===== src/rtl/sobel_frame_ctrl.sv =====
// Frame sequencer between the UART byte streams and the Sobel core: validates and
// replays the W/H header, forwards pixels, counts in/out bytes, aborts on stalls.
module sobel_frame_ctrl #(
  parameter int DATA_BITS      = 8,
  parameter int MAX_WIDTH      = 32,
  parameter int TIMEOUT_CYCLES = 1000000
) (
  input  logic                 clk_i,
  input  logic                 rst_i,
  input  logic [DATA_BITS-1:0] rx_data_i,
  input  logic                 rx_valid_i,
  output logic [DATA_BITS-1:0] core_data_o,
  output logic                 core_valid_o,
  output logic                 core_ready_o,
  output logic                 core_rst_o,
  input  logic [DATA_BITS-1:0] core_out_data_i,
  input  logic                 core_out_valid_i,
  output logic [DATA_BITS-1:0] tx_data_o,
  output logic                 tx_valid_o,
  input  logic                 tx_ready_i,
  output logic                 busy_o,
  output logic                 frame_done_o,
  output logic                 frame_error_o
);
  localparam int HW = 2 * DATA_BITS;
  localparam int IW = $clog2(TIMEOUT_CYCLES + 1);

  typedef enum logic [2:0] {
    S_IDLE, S_HDR, S_CHECK, S_REPLAY, S_STREAM, S_DRAIN, S_DONE, S_DISCARD
  } state_t;

  state_t state_q, state_d;

  logic [3:0][DATA_BITS-1:0] hdr_q, hdr_d;
  logic [1:0]                hcnt_q, hcnt_d, rcnt_q, rcnt_d;
  logic [31:0]               total_q, total_d, pix_in_q, pix_in_d, pix_out_q, pix_out_d;
  logic [IW-1:0]             idle_q, idle_d;
  logic [DATA_BITS-1:0]      skid_q, skid_d, fwd_q, fwd_d, out_q, out_d;
  logic                      skid_vld_q, skid_vld_d, fwd_vld_q, fwd_vld_d;
  logic                      out_full_q, out_full_d, rst_q;

  logic [HW-1:0] hdr_w, hdr_h;
  logic hdr_ok, tx_hs, out_room, activity, timeout_hit, overflow, abort, take;

  assign hdr_w       = {hdr_q[1], hdr_q[0]};
  assign hdr_h       = {hdr_q[3], hdr_q[2]};
  assign hdr_ok      = (hdr_w != '0) && (hdr_w <= HW'(MAX_WIDTH)) && (hdr_h != '0);
  assign tx_hs       = out_full_q & tx_ready_i;
  assign out_room    = ~out_full_q | tx_ready_i;
  assign activity    = rx_valid_i | tx_hs;
  assign timeout_hit = ~activity && (idle_q == IW'(TIMEOUT_CYCLES - 1));
  // A core byte arriving with nowhere to go loses data, so the frame is abandoned.
  assign overflow    = (state_q == S_STREAM || state_q == S_DRAIN) &&
                       core_out_valid_i && !out_room;
  assign abort       = overflow || (timeout_hit &&
                       (state_q == S_HDR || state_q == S_STREAM || state_q == S_DRAIN));
  assign take        = (state_q == S_STREAM) && (skid_vld_q || rx_valid_i);

  always_ff @(posedge clk_i) begin
    if (rst_i) state_q <= S_IDLE;
    else       state_q <= state_d;
  end

  always_comb begin
    state_d = state_q;
    case (state_q)
      S_IDLE:    if (rx_valid_i) state_d = S_HDR;
      S_HDR:     if (abort) state_d = S_IDLE;
                 else if (rx_valid_i && hcnt_q == 2'd3) state_d = S_CHECK;
      S_CHECK:   state_d = hdr_ok ? S_REPLAY : S_DISCARD;
      S_REPLAY:  if (rcnt_q == 2'd3) state_d = S_STREAM;
      S_STREAM:  if (abort) state_d = S_IDLE;
                 else if (take && pix_in_q + 32'd1 == total_q) state_d = S_DRAIN;
      S_DRAIN:   if (abort) state_d = S_IDLE;
                 else if (tx_hs && pix_out_q + 32'd1 == total_q) state_d = S_DONE;
      S_DONE:    state_d = S_IDLE;
      S_DISCARD: if (timeout_hit) state_d = S_IDLE;
      default:   state_d = S_IDLE;
    endcase
  end

  always_comb begin
    busy_o        = (state_q != S_IDLE);
    frame_done_o  = (state_q == S_DONE);
    frame_error_o = ((state_q == S_CHECK) && !hdr_ok) || abort;
    core_rst_o    = rst_i || rst_q || (state_q == S_DONE) || abort ||
                    ((state_q == S_DISCARD) && timeout_hit);
    core_valid_o  = (state_q == S_REPLAY) || fwd_vld_q;
    core_data_o   = (state_q == S_REPLAY) ? hdr_q[rcnt_q] : fwd_q;
    core_ready_o  = out_room;
    tx_valid_o    = out_full_q;
    tx_data_o     = out_q;
  end

  always_comb begin
    hdr_d      = hdr_q;
    hcnt_d     = hcnt_q;
    rcnt_d     = rcnt_q;
    total_d    = total_q;
    pix_in_d   = pix_in_q;
    pix_out_d  = pix_out_q;
    skid_d     = skid_q;
    skid_vld_d = skid_vld_q;
    fwd_d      = fwd_q;
    fwd_vld_d  = 1'b0;
    out_d      = out_q;
    out_full_d = out_full_q;
    idle_d     = (activity || state_d != state_q || state_q == S_IDLE) ? '0 : idle_q + IW'(1);

    case (state_q)
      S_IDLE: begin
        pix_in_d   = '0;
        pix_out_d  = '0;
        rcnt_d     = '0;
        skid_vld_d = 1'b0;
        if (rx_valid_i) begin
          hdr_d[0] = rx_data_i;
          hcnt_d   = 2'd1;
        end
      end
      S_HDR: if (rx_valid_i) begin
        hdr_d[hcnt_q] = rx_data_i;
        hcnt_d        = hcnt_q + 2'd1;
      end
      S_CHECK, S_REPLAY: begin
        if (state_q == S_CHECK) total_d = 32'(hdr_w) * 32'(hdr_h);
        else                    rcnt_d  = rcnt_q + 2'd1;
        if (rx_valid_i) begin
          skid_d     = rx_data_i;
          skid_vld_d = 1'b1;
        end
      end
      S_STREAM: if (take) begin
        // A byte held back during header replay goes out ahead of any new one.
        fwd_d      = skid_vld_q ? skid_q : rx_data_i;
        fwd_vld_d  = 1'b1;
        pix_in_d   = pix_in_q + 32'd1;
        skid_vld_d = skid_vld_q && rx_valid_i;
        if (skid_vld_q && rx_valid_i) skid_d = rx_data_i;
      end
      default: ;
    endcase

    if (tx_hs) begin
      out_full_d = 1'b0;
      pix_out_d  = pix_out_q + 32'd1;
    end
    if (core_out_valid_i && out_room) begin
      out_d      = core_out_data_i;
      out_full_d = 1'b1;
    end
    if (abort) out_full_d = 1'b0;
  end

  always_ff @(posedge clk_i) begin
    if (rst_i) begin
      rst_q      <= 1'b1;
      hdr_q      <= '0;
      hcnt_q     <= '0;
      rcnt_q     <= '0;
      total_q    <= '0;
      pix_in_q   <= '0;
      pix_out_q  <= '0;
      idle_q     <= '0;
      skid_q     <= '0;
      skid_vld_q <= 1'b0;
      fwd_q      <= '0;
      fwd_vld_q  <= 1'b0;
      out_q      <= '0;
      out_full_q <= 1'b0;
    end else begin
      rst_q      <= 1'b0;
      hdr_q      <= hdr_d;
      hcnt_q     <= hcnt_d;
      rcnt_q     <= rcnt_d;
      total_q    <= total_d;
      pix_in_q   <= pix_in_d;
      pix_out_q  <= pix_out_d;
      idle_q     <= idle_d;
      skid_q     <= skid_d;
      skid_vld_q <= skid_vld_d;
      fwd_q      <= fwd_d;
      fwd_vld_q  <= fwd_vld_d;
      out_q      <= out_d;
      out_full_q <= out_full_d;
    end
  end
endmodule

===== config.mk =====
export PLATFORM = ihp-sg13g2
export DESIGN_NAME = sobel_frame_ctrl
export DESIGN_NICKNAME = d
export VERILOG_FILES = /design/src/rtl/sobel_frame_ctrl.sv
export SDC_FILE = /design/constraint.sdc
export NUM_CORES = 1
export LEC_CHECK = 0
export BUFFER_PORTS_ARGS = -buffer_cell sg13g2_buf_2
export CAP_MARGIN = 40
export CELL_PAD_IN_SITES_DETAIL_PLACEMENT = 1
export CELL_PAD_IN_SITES_GLOBAL_PLACEMENT = 2
export CORE_MARGIN = 22
export CORE_UTILIZATION = 42
export CTS_CLUSTER_SIZE = 5
export DETAILED_ROUTE_END_ITERATION = 8
export GPL_TIMING_DRIVEN = 0
export PLACE_DENSITY_LB_ADDON = 0.1
export RECOVER_POWER = 100
export SYNTH_ARGS = -nofsm -noshare
export SYNTH_HDL_FRONTEND = slang
export SYNTH_SLANG_ARGS = --single-unit

===== constraint.sdc =====
create_clock -name clk_i -period 7.1 [get_ports clk_i]
set_clock_uncertainty 0.2 [all_clocks]
set_input_delay 0.355 -clock clk_i [delete_from_list [all_inputs] [get_ports clk_i]]
set_output_delay 0.355 -clock clk_i [all_outputs]
set_load 0.02 [all_outputs]

===== ihp-sg13g2_excerpts/config.mk =====
# Excerpt of ihp-sg13g2/config.mk
# A value set with ?= is a default, which the design's own settings replace.
export DONT_USE_CELLS += \
sg13g2_lgcp_1 \
sg13g2_sighold \
sg13g2_slgcp_1 \
sg13g2_dfrbp_2
export MIN_ROUTING_LAYER    ?= Metal2
export MAX_ROUTING_LAYER    ?= Metal5

===== ihp-sg13g2_excerpts/tech.lef =====
# Excerpt of ihp-sg13g2/lef/sg13g2_tech.lef
LAYER Metal1
  TYPE ROUTING ;
  DIRECTION HORIZONTAL ;
  PITCH 0.42 ;
  WIDTH 0.16 ;
END Metal1
LAYER Metal2
  TYPE ROUTING ;
  DIRECTION VERTICAL ;
  PITCH 0.48 ;
  WIDTH 0.20 ;
END Metal2
LAYER Metal3
  TYPE ROUTING ;
  DIRECTION HORIZONTAL ;
  PITCH 0.42 ;
  WIDTH 0.20 ;
END Metal3
LAYER Metal4
  TYPE ROUTING ;
  DIRECTION VERTICAL ;
  PITCH 0.48 ;
  WIDTH 0.20 ;
END Metal4
LAYER Metal5
  TYPE ROUTING ;
  DIRECTION HORIZONTAL ;
  PITCH 0.42 ;
  WIDTH 0.20 ;
END Metal5
# Excerpt of ihp-sg13g2/lef/sg13g2_stdcell.lef
SITE CoreSite
  CLASS CORE ;
  SIZE 0.48 BY 3.78 ;
END CoreSite

===== ihp-sg13g2_excerpts/setRC.tcl =====
# Excerpt of ihp-sg13g2/setRC.tcl
# kohm/um and pF/um, for estimates until the routed wires are extracted.
set_layer_rc -layer Metal2 -resistance 2.53519E-03 -capacitance 1.69121E-04
set_layer_rc -layer Metal3 -resistance 1.54329E-03 -capacitance 1.82832E-04
set_layer_rc -layer Metal4 -resistance 6.31424E-04 -capacitance 1.66454E-04
set_layer_rc -layer Metal5 -resistance 6.84051E-04 -capacitance 8.57431E-05
set_wire_rc -signal -resistance 2.07259E-03 -capacitance 1.73072E-04
set_wire_rc -clock -resistance 2.48603E-03 -capacitance 1.44812E-04

===== ihp-sg13g2_excerpts/cells.lib =====
/* An excerpt, not the whole library; the values are those that the flow read. Cells: for some kinds
   of gate, the type with the most total area after synthesis of run 1. It also covers part of the
   worst setup path after synthesis of run 1. Delay tables are given for some arcs of that path, cut
   to the rows and columns near its slews and loads. Everything else is left out. */
/* ihp-sg13g2/lib/sg13g2_stdcell_typ_1p20V_25C.lib */
library (sg13g2_stdcell_typ_1p20V_25C) {
  delay_model : table_lookup;
  capacitive_load_unit (1,pf);
  leakage_power_unit : "1pW";
  time_unit : "1ns";
  voltage_unit : "1V";
  nom_temperature : 25;
  nom_voltage : 1.2;
  operating_conditions (sg13g2_stdcell_typ_1p20V_25C) {
    process : 1;
    temperature : 25;
    voltage : 1.2;
  }
  lu_table_template (TIMING_DELAY_7x7ds1) {
    variable_1 : input_net_transition;
    variable_2 : total_output_net_capacitance;
  }
  cell (sg13g2_a21oi_1) {
    area : 9.072;
    pin (Y) {
      direction : "output";
      function : "!((A1*A2)+B1)";
      max_capacitance : 0.3;
      timing () {
        related_pin : "A1";
        timing_sense : negative_unate;
        timing_type : combinational;
        cell_fall (TIMING_DELAY_7x7ds1) {
          index_1 ("0.0186, 0.0966, 0.174");
          index_2 ("0.001, 0.0234");
          values ( \
            "0.0394872, 0.134277", \
            "0.0686326, 0.176287", \
            "0.0868663, 0.213236" \
          );
        }
      }
    }
    pin (A1) {
      direction : "input";
      capacitance : 0.00301392;
    }
    pin (A2) {
      direction : "input";
      capacitance : 0.00304949;
    }
    pin (B1) {
      direction : "input";
      capacitance : 0.00287829;
    }
  }
  cell (sg13g2_dfrbpq_1) {
    area : 48.9888;
    cell_leakage_power : 510.516;
    pin (Q) {
      direction : "output";
      function : "IQ";
      max_capacitance : 0.3;
    }
    pin (CLK) {
      direction : "input";
      capacitance : 0.00276968;
    }
    pin (D) {
      direction : "input";
      capacitance : 0.00141962;
    }
    pin (RESET_B) {
      direction : "input";
      capacitance : 0.00508666;
    }
    ff (IQ,IQN) {
      clear : "RESET_B'";
      clocked_on : "CLK";
      next_state : "D";
    }
  }
  cell (sg13g2_nand2_1) {
    area : 7.2576;
    cell_leakage_power : 81.2456;
    pin (Y) {
      direction : "output";
      function : "!(A*B)";
      max_capacitance : 0.3;
    }
    pin (A) {
      direction : "input";
      capacitance : 0.00288593;
    }
    pin (B) {
      direction : "input";
      capacitance : 0.00297812;
    }
  }
  cell (sg13g2_nand4_1) {
    area : 10.8864;
    pin (Y) {
      direction : "output";
      function : "!(A*B*C*D)";
      max_capacitance : 0.3;
      timing () {
        related_pin : "D";
        timing_sense : negative_unate;
        timing_type : combinational;
        cell_fall (TIMING_DELAY_7x7ds1) {
          index_1 ("0.0186, 0.0966");
          index_2 ("0.001, 0.0234, 0.039");
          values ( \
            "0.0829563, 0.26089, 0.383439", \
            "0.108794, 0.289985, 0.412895" \
          );
        }
      }
    }
    pin (A) {
      direction : "input";
      capacitance : 0.00287103;
    }
    pin (B) {
      direction : "input";
      capacitance : 0.00301034;
    }
    pin (C) {
      direction : "input";
      capacitance : 0.00302907;
    }
    pin (D) {
      direction : "input";
      capacitance : 0.00299934;
    }
  }
  cell (sg13g2_nor2_1) {
    area : 7.2576;
    pin (Y) {
      direction : "output";
      function : "!(A+B)";
      max_capacitance : 0.3;
      timing () {
        related_pin : "A";
        timing_sense : negative_unate;
        timing_type : combinational;
        cell_rise (TIMING_DELAY_7x7ds1) {
          index_1 ("0.0186, 0.0966");
          index_2 ("0.001, 0.0234, 0.039");
          values ( \
            "0.0419479, 0.172917, 0.262696", \
            "0.0656106, 0.20404, 0.294121" \
          );
        }
      }
    }
    pin (A) {
      direction : "input";
      capacitance : 0.00304068;
    }
    pin (B) {
      direction : "input";
      capacitance : 0.00291906;
    }
  }
  cell (sg13g2_o21ai_1) {
    area : 9.072;
    pin (Y) {
      direction : "output";
      function : "!((A1+A2)*B1)";
      max_capacitance : 0.3;
      timing () {
        related_pin : "A2";
        timing_sense : negative_unate;
        timing_type : combinational;
        cell_fall (TIMING_DELAY_7x7ds1) {
          index_1 ("0.0186, 0.0966");
          index_2 ("0.001, 0.0234, 0.039");
          values ( \
            "0.0393224, 0.133673, 0.19786", \
            "0.0625656, 0.168741, 0.233757" \
          );
        }
      }
    }
    pin (A1) {
      direction : "input";
      capacitance : 0.00337155;
    }
    pin (A2) {
      direction : "input";
      capacitance : 0.0033406;
    }
    pin (B1) {
      direction : "input";
      capacitance : 0.00320963;
    }
  }
  cell (sg13g2_or3_1) {
    area : 12.7008;
    pin (X) {
      direction : "output";
      function : "(A+B+C)";
      max_capacitance : 0.3;
      timing () {
        related_pin : "A";
        timing_sense : positive_unate;
        timing_type : combinational;
        cell_fall (TIMING_DELAY_7x7ds1) {
          index_1 ("0.0186, 0.0966");
          index_2 ("0.001, 0.0234");
          values ( \
            "0.132965, 0.207909", \
            "0.159973, 0.235072" \
          );
        }
      }
    }
    pin (A) {
      direction : "input";
      capacitance : 0.00259423;
    }
    pin (B) {
      direction : "input";
      capacitance : 0.00252763;
    }
    pin (C) {
      direction : "input";
      capacitance : 0.00240308;
    }
  }
  cell (sg13g2_xnor2_1) {
    area : 14.5152;
    cell_leakage_power : 194.767;
    pin (Y) {
      direction : "output";
      function : "!(A^B)";
      max_capacitance : 0.3;
    }
    pin (A) {
      direction : "input";
      capacitance : 0.00562179;
    }
    pin (B) {
      direction : "input";
      capacitance : 0.00508831;
    }
  }
}

Cells and area after synthesis of run 1, for the excerpt's cell types
{ "synth_cells_by_type": {"columns": ["lib_cell", "count", "total_area_um2"], "rows": [
  ["dfrbpq_1", 183, 8965.0],
  ["xnor2_1", 386, 5602.9],
  ["nand2_1", 544, 3948.1],
  ["o21ai_1", 301, 2730.7],
  ["a21oi_1", 256, 2322.4],
  ["nor2_1", 301, 2184.5],
  ["nand4_1", 65, 707.6],
  ["or3_1", 15, 190.5],
  ["types not in the excerpt (31)", 1444, 15480.9],
  ["total", 3495, 42132.6]
]} }

Worst setup path after synthesis of run 1, arc by arc
No wires, ideal clock.
{ "synth_launch": {"path_type": "register to register", "launch_clk_at_ns": 0.0000} }
{ "synth_path_arcs": {"columns": ["lib_cell", "pins", "edges", "in_slew_ns", "load_pF", "arc_delay_ns", "t_out_ns"], "rows": [
  ["dfrbpq_1", "CLK->Q", "rise->rise", 0.0000, 0.0039, 0.1557, 0.1557],
  ["buf_4", "A->X", "rise->rise", 0.0281, 0.0169, 0.0890, 0.2446],
  ["and2_1", "B->X", "rise->rise", 0.0346, 0.0027, 0.0823, 0.3270],
  ["buf_2", "A->X", "rise->rise", 0.0255, 0.0112, 0.0751, 0.4020],
  ["and2_1", "B->X", "rise->rise", 0.0351, 0.0039, 0.0862, 0.4882],
  ["buf_4", "A->X", "rise->rise", 0.0305, 0.0123, 0.0865, 0.5747],
  ["and2_1", "B->X", "rise->rise", 0.0304, 0.0027, 0.0806, 0.6554],
  ["buf_2", "A->X", "rise->rise", 0.0261, 0.0139, 0.0795, 0.7348],
  ["and3_2", "C->X", "rise->rise", 0.0404, 0.0039, 0.1389, 0.8738],
  ["buf_4", "A->X", "rise->rise", 0.0359, 0.0255, 0.1002, 0.9740],
  ["nand3_1", "C->Y", "rise->fall", 0.0430, 0.0036, 0.0808, 1.0547],
  ["buf_4", "A->X", "fall->fall", 0.0618, 0.0224, 0.0981, 1.1528],
  ["[... 12 more ...]", null, null, null, null, null, null],
  ["buf_4", "A->X", "rise->rise", 0.0312, 0.0241, 0.0966, 2.5905],
  ["xor2_1", "B->X", "rise->rise", 0.0416, 0.0028, 0.0948, 2.6853],
  ["a21o_1", "A2->X", "rise->rise", 0.0545, 0.0030, 0.1063, 2.7915],
  ["a21oi_1", "A1->Y", "rise->fall", 0.0289, 0.0026, 0.0502, 2.8417],
  ["or3_1", "A->X", "fall->fall", 0.0432, 0.0057, 0.1572, 2.9989],
  ["nand2_1", "B->Y", "fall->rise", 0.0426, 0.0035, 0.0422, 3.0411],
  ["o21ai_1", "A2->Y", "rise->fall", 0.0325, 0.0030, 0.0519, 3.0930],
  ["a221oi_1", "B2->Y", "fall->rise", 0.0421, 0.0081, 0.1795, 3.2725],
  ["xnor2_1", "B->Y", "rise->rise", 0.1702, 0.0031, 0.1272, 3.3996],
  ["nand4_1", "D->Y", "rise->fall", 0.0814, 0.0071, 0.1529, 3.5525],
  ["buf_4", "A->X", "fall->fall", 0.1179, 0.0305, 0.1276, 3.6801],
  ["nor2_1", "A->Y", "fall->rise", 0.0409, 0.0014, 0.0511, 3.7312]
]} }
{ "synth_capture": {"arrival_ns": 3.7312, "t_required_ns": 6.7789, "setup_slack_ns": 3.0476} }

==> results of run 1 <==
[metrics by stage]
step	power (mW)	instances	hold slack [ns]
floorplan	1.52	3677	0.0833
global placement	1.57	3711	0.0870
detailed placement	1.59	3861	0.0894
CTS	3.02	3927	0.00764
global route	3.08	3927	0.0206
finish	3.01	3927	0.0508
[final cells by class]
class | instances | area, um2 | area share
Multi-Input combinational cell | 2825 | 28700 | 0.611
Timing Repair Buffer | 192 | 1490 | 0.0318
Buffer | 399 | 3700 | 0.0789
Inverter | 87 | 474 | 0.0101
Clock buffer | 49 | 2220 | 0.0474
Tie cell | 183 | 1330 | 0.0283
Sequential cell | 183 | 8960 | 0.191
Clock inverter | 9 | 49.0 | 0.00104
[worst max-delay path: cells and delay by family, from the launching register on]
| kind | cells | cell delay, ns |
|---|---|---|
| simple gates | 4 | 0.60 |
| buf+inv | 11 | 2.08 |
| mux | 1 | 0.17 |
| compound gates | 10 | 1.48 |
| flops | 1 | 0.17 |
| xor+xnor | 7 | 1.39 |
[layout by cell type, fill, tap and decap left out, types with 121 or more instances in the layout]
cell type  Yosys  final
nand2_1      544    546
buf_1        266    473
xnor2_1      386    386
nor2_1       301    302
o21ai_1      301    301
a21oi_1      256    256
dfrbpq_1     183    183
tiehi          1    183
xor2_1       136    136
and2_1       121    121
[layer usage]
metal,up-vias,wire [um]
Metal2,11300,61200
Metal5,-,299
Metal3,604,57500
Metal4,10,3950
Metal1,12300,-
[synth_stat cells (all sizes together)]
cell	count
a21o	65
a21oi	259
a221oi	27
a22oi	85
and2	121
and3	43
and4	13
buf	399
dfrbpq	183
inv	87
mux2	43
mux4	8
nand2	552
nand2b	51
nand3	70
nand3b	14
nand4	65
nor2	302
nor2b	69
nor3	82
nor4	33
o21ai	301
or2	82
or3	16
or4	2
tiehi	1
xnor2	386
xor2	136
[worst max path at each step]
stage / end / slack, ns / cells past startpoint
floorplan: idle_q[18] / 3.05 / 35
global placement: total_q[29] / 1.94 / 28
detailed placement: total_q[29] / 1.05 / 33
CTS: total_q[29] / 1.03 / 33
global route: total_q[29] / 0.30 / 33
finish: total_q[29] / 0.85 / 33
[where the power goes]
group          internal [mW]  switching (mW)  total (mW)
registers               1.41         0.00268        1.41
logic                 0.0507           0.116       0.167
clock network           1.00           0.428        1.43
total                   2.46           0.547        3.01
[flip-flops by register name, summed over array words and instances, names as in the netlist]
signal,count
pix_in_q,32
pix_out_q,32
total_q,32
idle_q,20
hdr_h,16
hdr_q,16
fwd_q,8
skid_q,8
tx_data_o,8
state_q,3
hcnt_q,2
rcnt_q,2
fwd_vld_q,1
rst_q,1
skid_vld_q,1
tx_valid_o,1
[what timing repair did]
action | 4_1_cts | 5_1_grt
setup buffers | 0 | 0
hold endpoints to repair | 8 | 0
hold buffers | 8 | 0
[cells by family (layout without fill, tap and decap cells)]
group | Yosys count | after routing | synth area share
compound gates | 737 | 737 | 0.172
flops | 183 | 183 | 0.213
simple gates | 1515 | 1515 | 0.303
mux | 51 | 51 | 0.0258
buf+inv | 486 | 736 | 0.106
xor+xnor | 522 | 522 | 0.180
other cells | 1 | 183 | 0.000172
==> impl_metrics.py, run 1 <==
metrics = {
    "critical_path": {
        "worstPathArrival_ns": 6.21,
        "worstSetupPathType": "reg -> reg",
        "critPathRequiredTime_ns": 7.06,
        "slowest_stage": "buf_1",
        "worst_setup_path_start_kind": "flip-flop",
        "reg2reg_depth": 33,
        "cp_slowest_stage_delay_ns": 0.31,
        "reg2reg_from": "hdr_h[4]",
        "r2r-end": "total_q[29]",
        "crit_fanout": 8,
        "endpoint_kind": "flip-flop",
        "cp_common_cell": "buf_1",
        "cp-startpoint": "hdr_h[4]",
        "r2r_setup_slack_ns": 0.85,
    },
    "synthesis": {
        "synth_largest_area_cell": "dfrbpq_1",
        "seq_area_frac_synth": 0.213,
        "ys_types": 39,
        "synth_top_area_share": 0.213,
        "synth_warnings": 1,
        "syn_area_um2": 42100,
        "synthTopCellsByArea": "dfrbpq_1 21%, xnor2_1 13%, nand2_1 9.4%, o21ai_1 6.5%, a21oi_1 5.5%",
        "synthCells": 3495,
        "syn_avg_cell_area_um2": 12.1,
        "ys_seq_elements": 183,
    },
    "timing": {
        "worst_pin_slew_ns": 0.582,
        "drv_fanout": 1,
        "rsz0062_at_grt": "no",
        "finalCriticalPeriod_ns": 6.25,
        "timing.final.ws_setup_ns": 0.847,
        "slew_violations": 0,
        "period_share": 0.881,
        "max_slew_margin": 0.768,
        "max_freq_mhz": 160,
        "setup_viol": 0,
        "hold_violations": 0,
        "tns_ns": 0,
    },
    "placement": {
        "routabilityCongestion": 0.480,
        "portBuffers": 34,
        "hpwl_um": 103000,
        "pre_cts_slack_ns": 1.05,
        "dpl_cell_area_um2": 44900,
    },
    "routing": {
        "drtAntennaViolNets": 0,
        "first_pass_iters": 5,
        "wl_per_cell_um": 31.3,
        "drt_iter0_drc": 1113,
        "routed_wl_um": 123000,
        "drc_errors": 0,
        "vias_per_cell": 6.16,
        "vias": 24200,
    },
    "global_routing": {
        "grt_pass1_vias": 24800,
        "grt.overflow.total": 0,
        "globalRoutemetal3Util": 0.208,
        "grt_use_metal4": 0.00129,
        "grt_pass1_wl_um": 183000,
        "grt_max_degree": 17,
        "grtUsageTotal": 0.121,
        "top_usage_layer": "Metal2",
        "use_metal2": 0.280,
        "antenna_found_initial": 0,
    },
    "power_and_ir_drop": {
        "p_leak_nw": 3090,
        "powerDensity_nw_per_um2": 64.2,
        "vdd.ir_drop.worst_mv": 3.54,
    },
    "floorplanning": {
        "taps": 0,
        "dieHeight_um": 361,
        "start_util": 0.425,
        "rows": 83,
        "dieArea_um2": 130000,
        "coreArea_um2": 99200,
        "die_w_um": 361,
        "ios": 44,
    },
    "clock_tree": {
        "cts.sinks": 183,
        "cts_tree": "done",
        "clk_path_buf_depth": 3,
        "postCtsResizedCells": 0,
        "clk_latency_ns": 0.30,
        "clkTransAtPathRegs_ns": 0.02,
        "htree_levels": 5,
        "cts_root_buffer": "buf_16",
        "cts_made_buffers": 49,
    },
    "final_layout": {
        "fin_area_um2": 46900,
        "post-route-util": 0.473,
        "final_net_count": 3941,
        "nFillCells": 7524,
        "antenna_cells": 0,
        "final_layout_size_suffix_gt1_frac": 0.0446,
        "area_growth_pct": 11.3,
    },
    "min_path": {
        "worstHoldStart": "core_out_data_i[2]",
        "hold_end": "tx_data_o[2]",
        "hp-class": "in -> reg",
        "worstHoldPathCells": 3,
    },
    "status": {
        "outcome": "finished with violations",
        "violations": "max-fanout violations",
    },
    "job": {
        "drv_cap": 0,
    },
}
Power figures use the tool's default switching activity.
==> run 2: changes to the inputs <==
--- a/config.mk
+++ b/config.mk
@@ -5,7 +5,6 @@
 export SDC_FILE = /design/constraint.sdc
 export NUM_CORES = 1
 export LEC_CHECK = 0
-export BUFFER_PORTS_ARGS = -buffer_cell sg13g2_buf_2
 export CAP_MARGIN = 40
 export CELL_PAD_IN_SITES_DETAIL_PLACEMENT = 1
 export CELL_PAD_IN_SITES_GLOBAL_PLACEMENT = 2
@@ -13,6 +12,7 @@
 export CORE_UTILIZATION = 42
 export CTS_CLUSTER_SIZE = 5
 export DETAILED_ROUTE_END_ITERATION = 8
+export DONT_BUFFER_PORTS = 1
 export GPL_TIMING_DRIVEN = 0
 export PLACE_DENSITY_LB_ADDON = 0.1
 export RECOVER_POWER = 100
==> run 2 against run 1 <==
- the flow still finishes with violations (max-fanout violations)
- design area fell by 0.55%
- sequential share of layout area increased by 0.11 points
- flip-flop and latch count unchanged
- sequential power about the same
- critical path depth stayed put
- setup slack worse by 0.027 ns
- hold slack gained 0.014 ns
- via count shrank 0.10%
- non-clock buffer count fell by 32
- clock power is essentially flat
- combinational power fell by 3%
- largest cell class unchanged
==> impl_metrics.py, run 2 (synthesis results as in run 1) <==
metrics = {
    "status": {
        "outcome": "finished with violations",
        "violations": "max-fanout violations",
    },
    "clock_tree": {
        "cts.sinks": 183,
        "cts_root_buffer": "buf_16",
        "cts_made_buffers": 49,
        "cts_tree": "done",
        "clk_path_buf_depth": 3,
        "postCtsResizedCells": 0,
        "htree_levels": 5,
        "clkTransAtPathRegs_ns": 0.02,
        "clk_latency_ns": 0.30,
    },
    "global_routing": {
        "grt_pass1_wl_um": 181000,
        "grt.overflow.total": 0,
        "grt_pass1_vias": 24600,
        "antenna_found_initial": 0,
        "grtUsageTotal": 0.119,
        "grt_max_degree": 17,
    },
    "routing": {
        "vias": 24200,
        "wl_metal3_um": 58200,
        "detail_route.wirelength.metal2_um": 60400,
        "wl_per_cell_um": 31.3,
        "wl_metal4_um": 3020,
        "vias_per_cell": 6.21,
        "drt_iter0_drc": 1264,
        "routed_wl_um": 122000,
        "drtAntennaViolNets": 0,
        "first_pass_iters": 5,
        "drc_errors": 0,
    },
    "power_and_ir_drop": {
        "combPwrFrac": 0.054,
        "powerDensity_nw_per_um2": 64.4,
        "swShare": 0.179,
        "seqPwrFrac": 0.471,
        "power.net_switching_mw": 0.539,
        "power_mw": 3.00,
        "p_leak_nw": 3090,
        "p_int_mw": 2.46,
        "vdd.ir_drop.worst_mv": 3.57,
        "pwr-share-clk": 0.475,
    },
    "critical_path": {
        "cp_common_cell": "buf_1",
        "cp_slowest_stage_delay_ns": 0.32,
        "r2r_setup_slack_ns": 0.82,
        "crit_fanout": 8,
        "critPathRequiredTime_ns": 7.06,
        "slowest_stage": "buf_1",
        "worstSetupPathType": "reg -> reg",
        "endpoint_kind": "flip-flop",
        "worstPathArrival_ns": 6.24,
        "worst_setup_path_start_kind": "flip-flop",
    },
    "final_layout": {
        "antenna_cells": 0,
        "area_growth_pct": 10.7,
        "final_layout_size_suffix_gt1_frac": 0.0406,
        "reg_top3": "pix_in_q x32, pix_out_q x32, total_q x32",
        "layout_common_cells": "546 x nand2_1, 458 x buf_1, 386 x xnor2_1",
        "final_net_count": 3909,
        "mostFrequentLayoutCell": "nand2_1",
    },
    "job": {
        "drv_cap": 0,
    },
    "floorplanning": {
        "coreArea_um2": 99200,
        "dieHeight_um": 361,
        "start_util": 0.425,
        "dieArea_um2": 130000,
        "die_w_um": 361,
        "taps": 0,
        "ios": 44,
        "rows": 83,
    },
    "placement": {
        "routabilityCongestion": 0.480,
        "portBuffers": 0,
        "hpwl_um": 102000,
    },
    "timing": {
        "finalCriticalPeriod_ns": 6.28,
        "setup_viol": 0,
        "worst_pin_slew_ns": 0.537,
        "tns_ns": 0,
        "max_freq_mhz": 159,
        "hold_violations": 0,
        "max_slew_margin": 0.786,
        "slew_violations": 0,
        "period_share": 0.885,
        "drv_fanout": 1,
        "rsz0062_at_grt": "no",
    },
    "min_path": {
        "hp-class": "in -> reg",
    },
}
==> run 2: power groups by stage <==
stage	Combinational [mW]	Clock (mW)	Sequential [mW]
5_1_grt	0.175	1.47	1.41
3_3_place_gp	0.141	0	1.42
3_5_place_dp	0.157	0	1.42
6_report	0.162	1.43	1.41
4_1_cts	0.161	1.43	1.41
2_1_floorplan	0.0962	0	1.42
==> run 2: area by class of cell <==
cell class              instances  area (um2)
clock buffers                  49        2220
multi-input cells            2825       28700
flip-flops and latches        183        8960
clock inverters                 9        49.0
repair buffers                160        1250
fillers                      7559       52600
tie cells                     183        1330
inverters                      87         474
plain buffers                 399        3670
==> run 2: worst paths after layout <==
check | startpoint | endpoint | depth (start not counted)
hold / removal | tx_ready_i | tx_valid_o | 3
hold reg to reg | fwd_q[4] | fwd_q[4] | 2
setup reg to reg | hdr_h[4] | total_q[29] | 33
setup / recovery | hdr_h[4] | total_q[29] | 33
==> run 2: per-layer routing <==
layer	part of all wire	vias up	track usage
Metal1	-	12300	-
Metal2	0.50	11400	0.275
Metal3	0.48	471	0.207
Metal4	0.025	8	0.000971
Metal5	0.0016	-	0.000494
==> run 2: critical path, delay by kind of cell (launching register included) <==
| kind | cells | cell delay, ns |
|---|---|---|
| XOR/XNOR | 7 | 1.44 |
| AO/OA/AOI/OAI | 10 | 1.51 |
| flip-flops | 1 | 0.17 |
| multiplexers | 1 | 0.17 |
| buffers and inverters | 11 | 2.18 |
| AND/OR/NAND/NOR | 4 | 0.47 |
==> run 2: stage by stage <==
| step | cell area [um2] | std cells | utilization | hold slack [ns] | worst slack, ns |
|---|---|---|---|---|---|
| after global placement | 43500 | 3677 | 0.438 | 0.0939 | 2.02 |
| after CTS | 47000 | 3895 | 0.473 | 0.0328 | 1.12 |
| after detailed placement | 44500 | 3827 | 0.449 | 0.0982 | 1.17 |
| after global routing | 46600 | 3895 | 0.470 | 0.0546 | 0.345 |
| after floorplan | 43500 | 3677 | - | 0.0833 | 3.05 |
| final | 46600 | 3895 | 0.470 | 0.0651 | 0.819 |
==> run 2: repair_timing <==
item                                   4_1_cts  5_1_grt
endpoints found under the hold margin       10        0
setup buffers                                0        0
hold buffers                                10        0
==> run 3: changes to the inputs <==
--- a/config.mk
+++ b/config.mk
@@ -7,7 +7,7 @@
 export LEC_CHECK = 0
 export CAP_MARGIN = 40
 export CELL_PAD_IN_SITES_DETAIL_PLACEMENT = 1
-export CELL_PAD_IN_SITES_GLOBAL_PLACEMENT = 2
+export CELL_PAD_IN_SITES_GLOBAL_PLACEMENT = 1
 export CORE_MARGIN = 22
 export CORE_UTILIZATION = 42
 export CTS_CLUSTER_SIZE = 5
@@ -16,6 +16,7 @@
 export GPL_TIMING_DRIVEN = 0
 export PLACE_DENSITY_LB_ADDON = 0.1
 export RECOVER_POWER = 100
+export SKIP_CTS_REPAIR_TIMING = 1
 export SYNTH_ARGS = -nofsm -noshare
 export SYNTH_HDL_FRONTEND = slang
 export SYNTH_SLANG_ARGS = --single-unit
==> run 3 against run 2 <==
- the flow still finishes with violations (max-fanout violations)
- critical path depth rose by 1
- fmax rose by 1.2%
- clock power barely moved
- setup slack improved by 0.072 ns
- register-to-register slack improved by 0.07 ns
- critical endpoint unchanged
==> impl_metrics.py, run 3 (synthesis results as in run 1) <==
metrics = {
    "status": {
        "outcome": "finished with violations",
        "violations": "max-fanout violations",
    },
    "timing": {
        "max_slew_margin": 0.745,
        "finalCriticalPeriod_ns": 6.21,
        "rsz0062_at_grt": "no",
        "timing.final.ws_setup_ns": 0.891,
        "drv_fanout": 1,
        "hold_violations": 0,
        "worst_pin_slew_ns": 0.640,
        "period_share": 0.874,
        "max_freq_mhz": 161,
        "tns_ns": 0,
        "slew_violations": 0,
        "setup_viol": 0,
    },
    "power_and_ir_drop": {
        "vdd.ir_drop.worst_mv": 6.99,
        "powerDensity_nw_per_um2": 64.4,
        "swShare": 0.180,
        "pwr-share-clk": 0.475,
        "combPwrFrac": 0.055,
        "p_leak_nw": 3090,
        "power.net_switching_mw": 0.540,
        "seqPwrFrac": 0.470,
        "p_int_mw": 2.46,
    },
    "routing": {
        "routed_wl_um": 122000,
        "drt_iter0_drc": 1596,
        "drtAntennaViolNets": 0,
        "first_pass_iters": 5,
        "drc_errors": 0,
        "vias": 24500,
        "vias_per_cell": 6.28,
        "wl_per_cell_um": 31.3,
    },
    "global_routing": {
        "grt_pass1_wl_um": 181000,
        "grt_pass1_vias": 24500,
        "grt_max_degree": 17,
        "grtUsageTotal": 0.119,
        "grt.overflow.total": 0,
        "antenna_found_initial": 0,
    },
    "final_layout": {
        "layout_common_cells": "546 x nand2_1, 451 x buf_1, 386 x xnor2_1",
        "reg_top3": "pix_in_q x32, pix_out_q x32, total_q x32",
        "area_growth_pct": 10.8,
        "fin_area_um2": 46700,
        "final_net_count": 3909,
        "final_layout_size_suffix_gt1_frac": 0.0421,
        "fin_cells": 3895,
        "nFillCells": 7564,
        "post-route-util": 0.470,
        "antenna_cells": 0,
        "mostFrequentLayoutCell": "nand2_1",
    },
    "floorplanning": {
        "rows": 83,
        "start_util": 0.425,
        "ios": 44,
        "taps": 0,
        "die_w_um": 361,
        "dieArea_um2": 130000,
        "dieHeight_um": 361,
        "coreArea_um2": 99200,
    },
    "clock_tree": {
        "clk_latency_ns": 0.31,
        "clk_path_buf_depth": 3,
        "cts_tree": "done",
        "cts.sinks": 183,
        "htree_levels": 5,
        "cts_made_buffers": 49,
        "cts_root_buffer": "buf_16",
        "clkTransAtPathRegs_ns": 0.02,
    },
    "critical_path": {
        "endpoint_kind": "flip-flop",
        "critPathTopFamily": "compound AO/OA/AOI/OAI gates",
        "cp_common_cell": "buf_1",
        "worstPathArrival_ns": 6.16,
        "slowest_stage": "dlygate4sd3_1",
        "worstSetupPathType": "reg -> reg",
        "cp_slowest_stage_delay_ns": 0.41,
        "cp_num_buf_inv": 10,
        "crit_fanout": 8,
        "critPathRequiredTime_ns": 7.05,
        "worst_setup_path_start_kind": "flip-flop",
    },
    "placement": {
        "dp_cells": 3827,
        "hpwl_um": 102000,
        "dpl_cell_area_um2": 44500,
        "portBuffers": 0,
        "routabilityCongestion": 0.494,
        "pre_cts_slack_ns": 1.14,
    },
    "job": {
        "drv_cap": 0,
    },
    "min_path": {
        "hp-class": "in -> reg",
    },
}
## run 3: changes by cell type in the layout (fill, tap and decap cells not counted)
cell,before,now
buf_1,458,451
buf_2,33,38
buf_16,51,52
dlygate4sd3_1,10,11
## run 3: per-stage QoR
| step | power [mW] | hold WS, ns |
|---|---|---|
| 2_1_floorplan | 1.52 | 0.0833 |
| 3_3_place_gp | 1.57 | 0.0940 |
| 3_5_place_dp | 1.58 | 0.0991 |
| 4_1_cts | 3.01 | -0.139 |
| 5_1_grt | 3.08 | 0.0235 |
| 6_report | 3.00 | 0.0521 |
## run 3: worst paths after layout
path | start | to | slack [ns] | depth (start not counted)
setup / recovery | hdr_h[2] | total_q[29] | 0.89 | 34
hold / removal | tx_ready_i | tx_valid_o | 0.05 | 3
setup reg to reg | hdr_h[2] | total_q[29] | 0.89 | 34
hold reg to reg | fwd_q[1] | fwd_q[1] | 0.11 | 2
## run 3: final cells by class
class | instances | area [um2] | share of cell area
multi-input cells | 2825 | 28700 | 0.614
flip-flops and latches | 183 | 8960 | 0.192
plain buffers | 399 | 3730 | 0.0799
clock buffers | 49 | 2220 | 0.0476
tie cells | 183 | 1330 | 0.0284
repair buffers | 160 | 1250 | 0.0268
inverters | 87 | 474 | 0.0101
clock inverters | 9 | 49.0 | 0.00105
## run 3: worst reg2reg max path, delay by kind of cell, from the launching register on
kind | cells | stage delay [ns]
AOI/OAI and AO/OA | 16 | 2.30
buffers and inverters | 10 | 2.05
and+or+nand+nor | 7 | 1.16
DFF | 1 | 0.17
muxes | 1 | 0.17
## run 3: layer usage
| metal | share of wire | wire length [um] | track usage | vias up |
|---|---|---|---|---|
| Metal2 | 0.52 | 63000 | 0.293 | 11400 |
| Metal3 | 0.43 | 52200 | 0.185 | 723 |
| Metal5 | 0.0028 | 340 | 0.000779 | - |
| Metal4 | 0.051 | 6270 | 0.00854 | 22 |
| Metal1 | - | - | - | 12300 |
## run 3: power groups by stage
stage / clock network (mW) / registers [mW] / logic [mW]
6_report: 1.43 / 1.41 / 0.165
5_1_grt: 1.49 / 1.41 / 0.178
4_1_cts: 1.43 / 1.41 / 0.160
3_5_place_dp: 0 / 1.42 / 0.159
3_3_place_gp: 0 / 1.42 / 0.144
2_1_floorplan: 0 / 1.42 / 0.0962
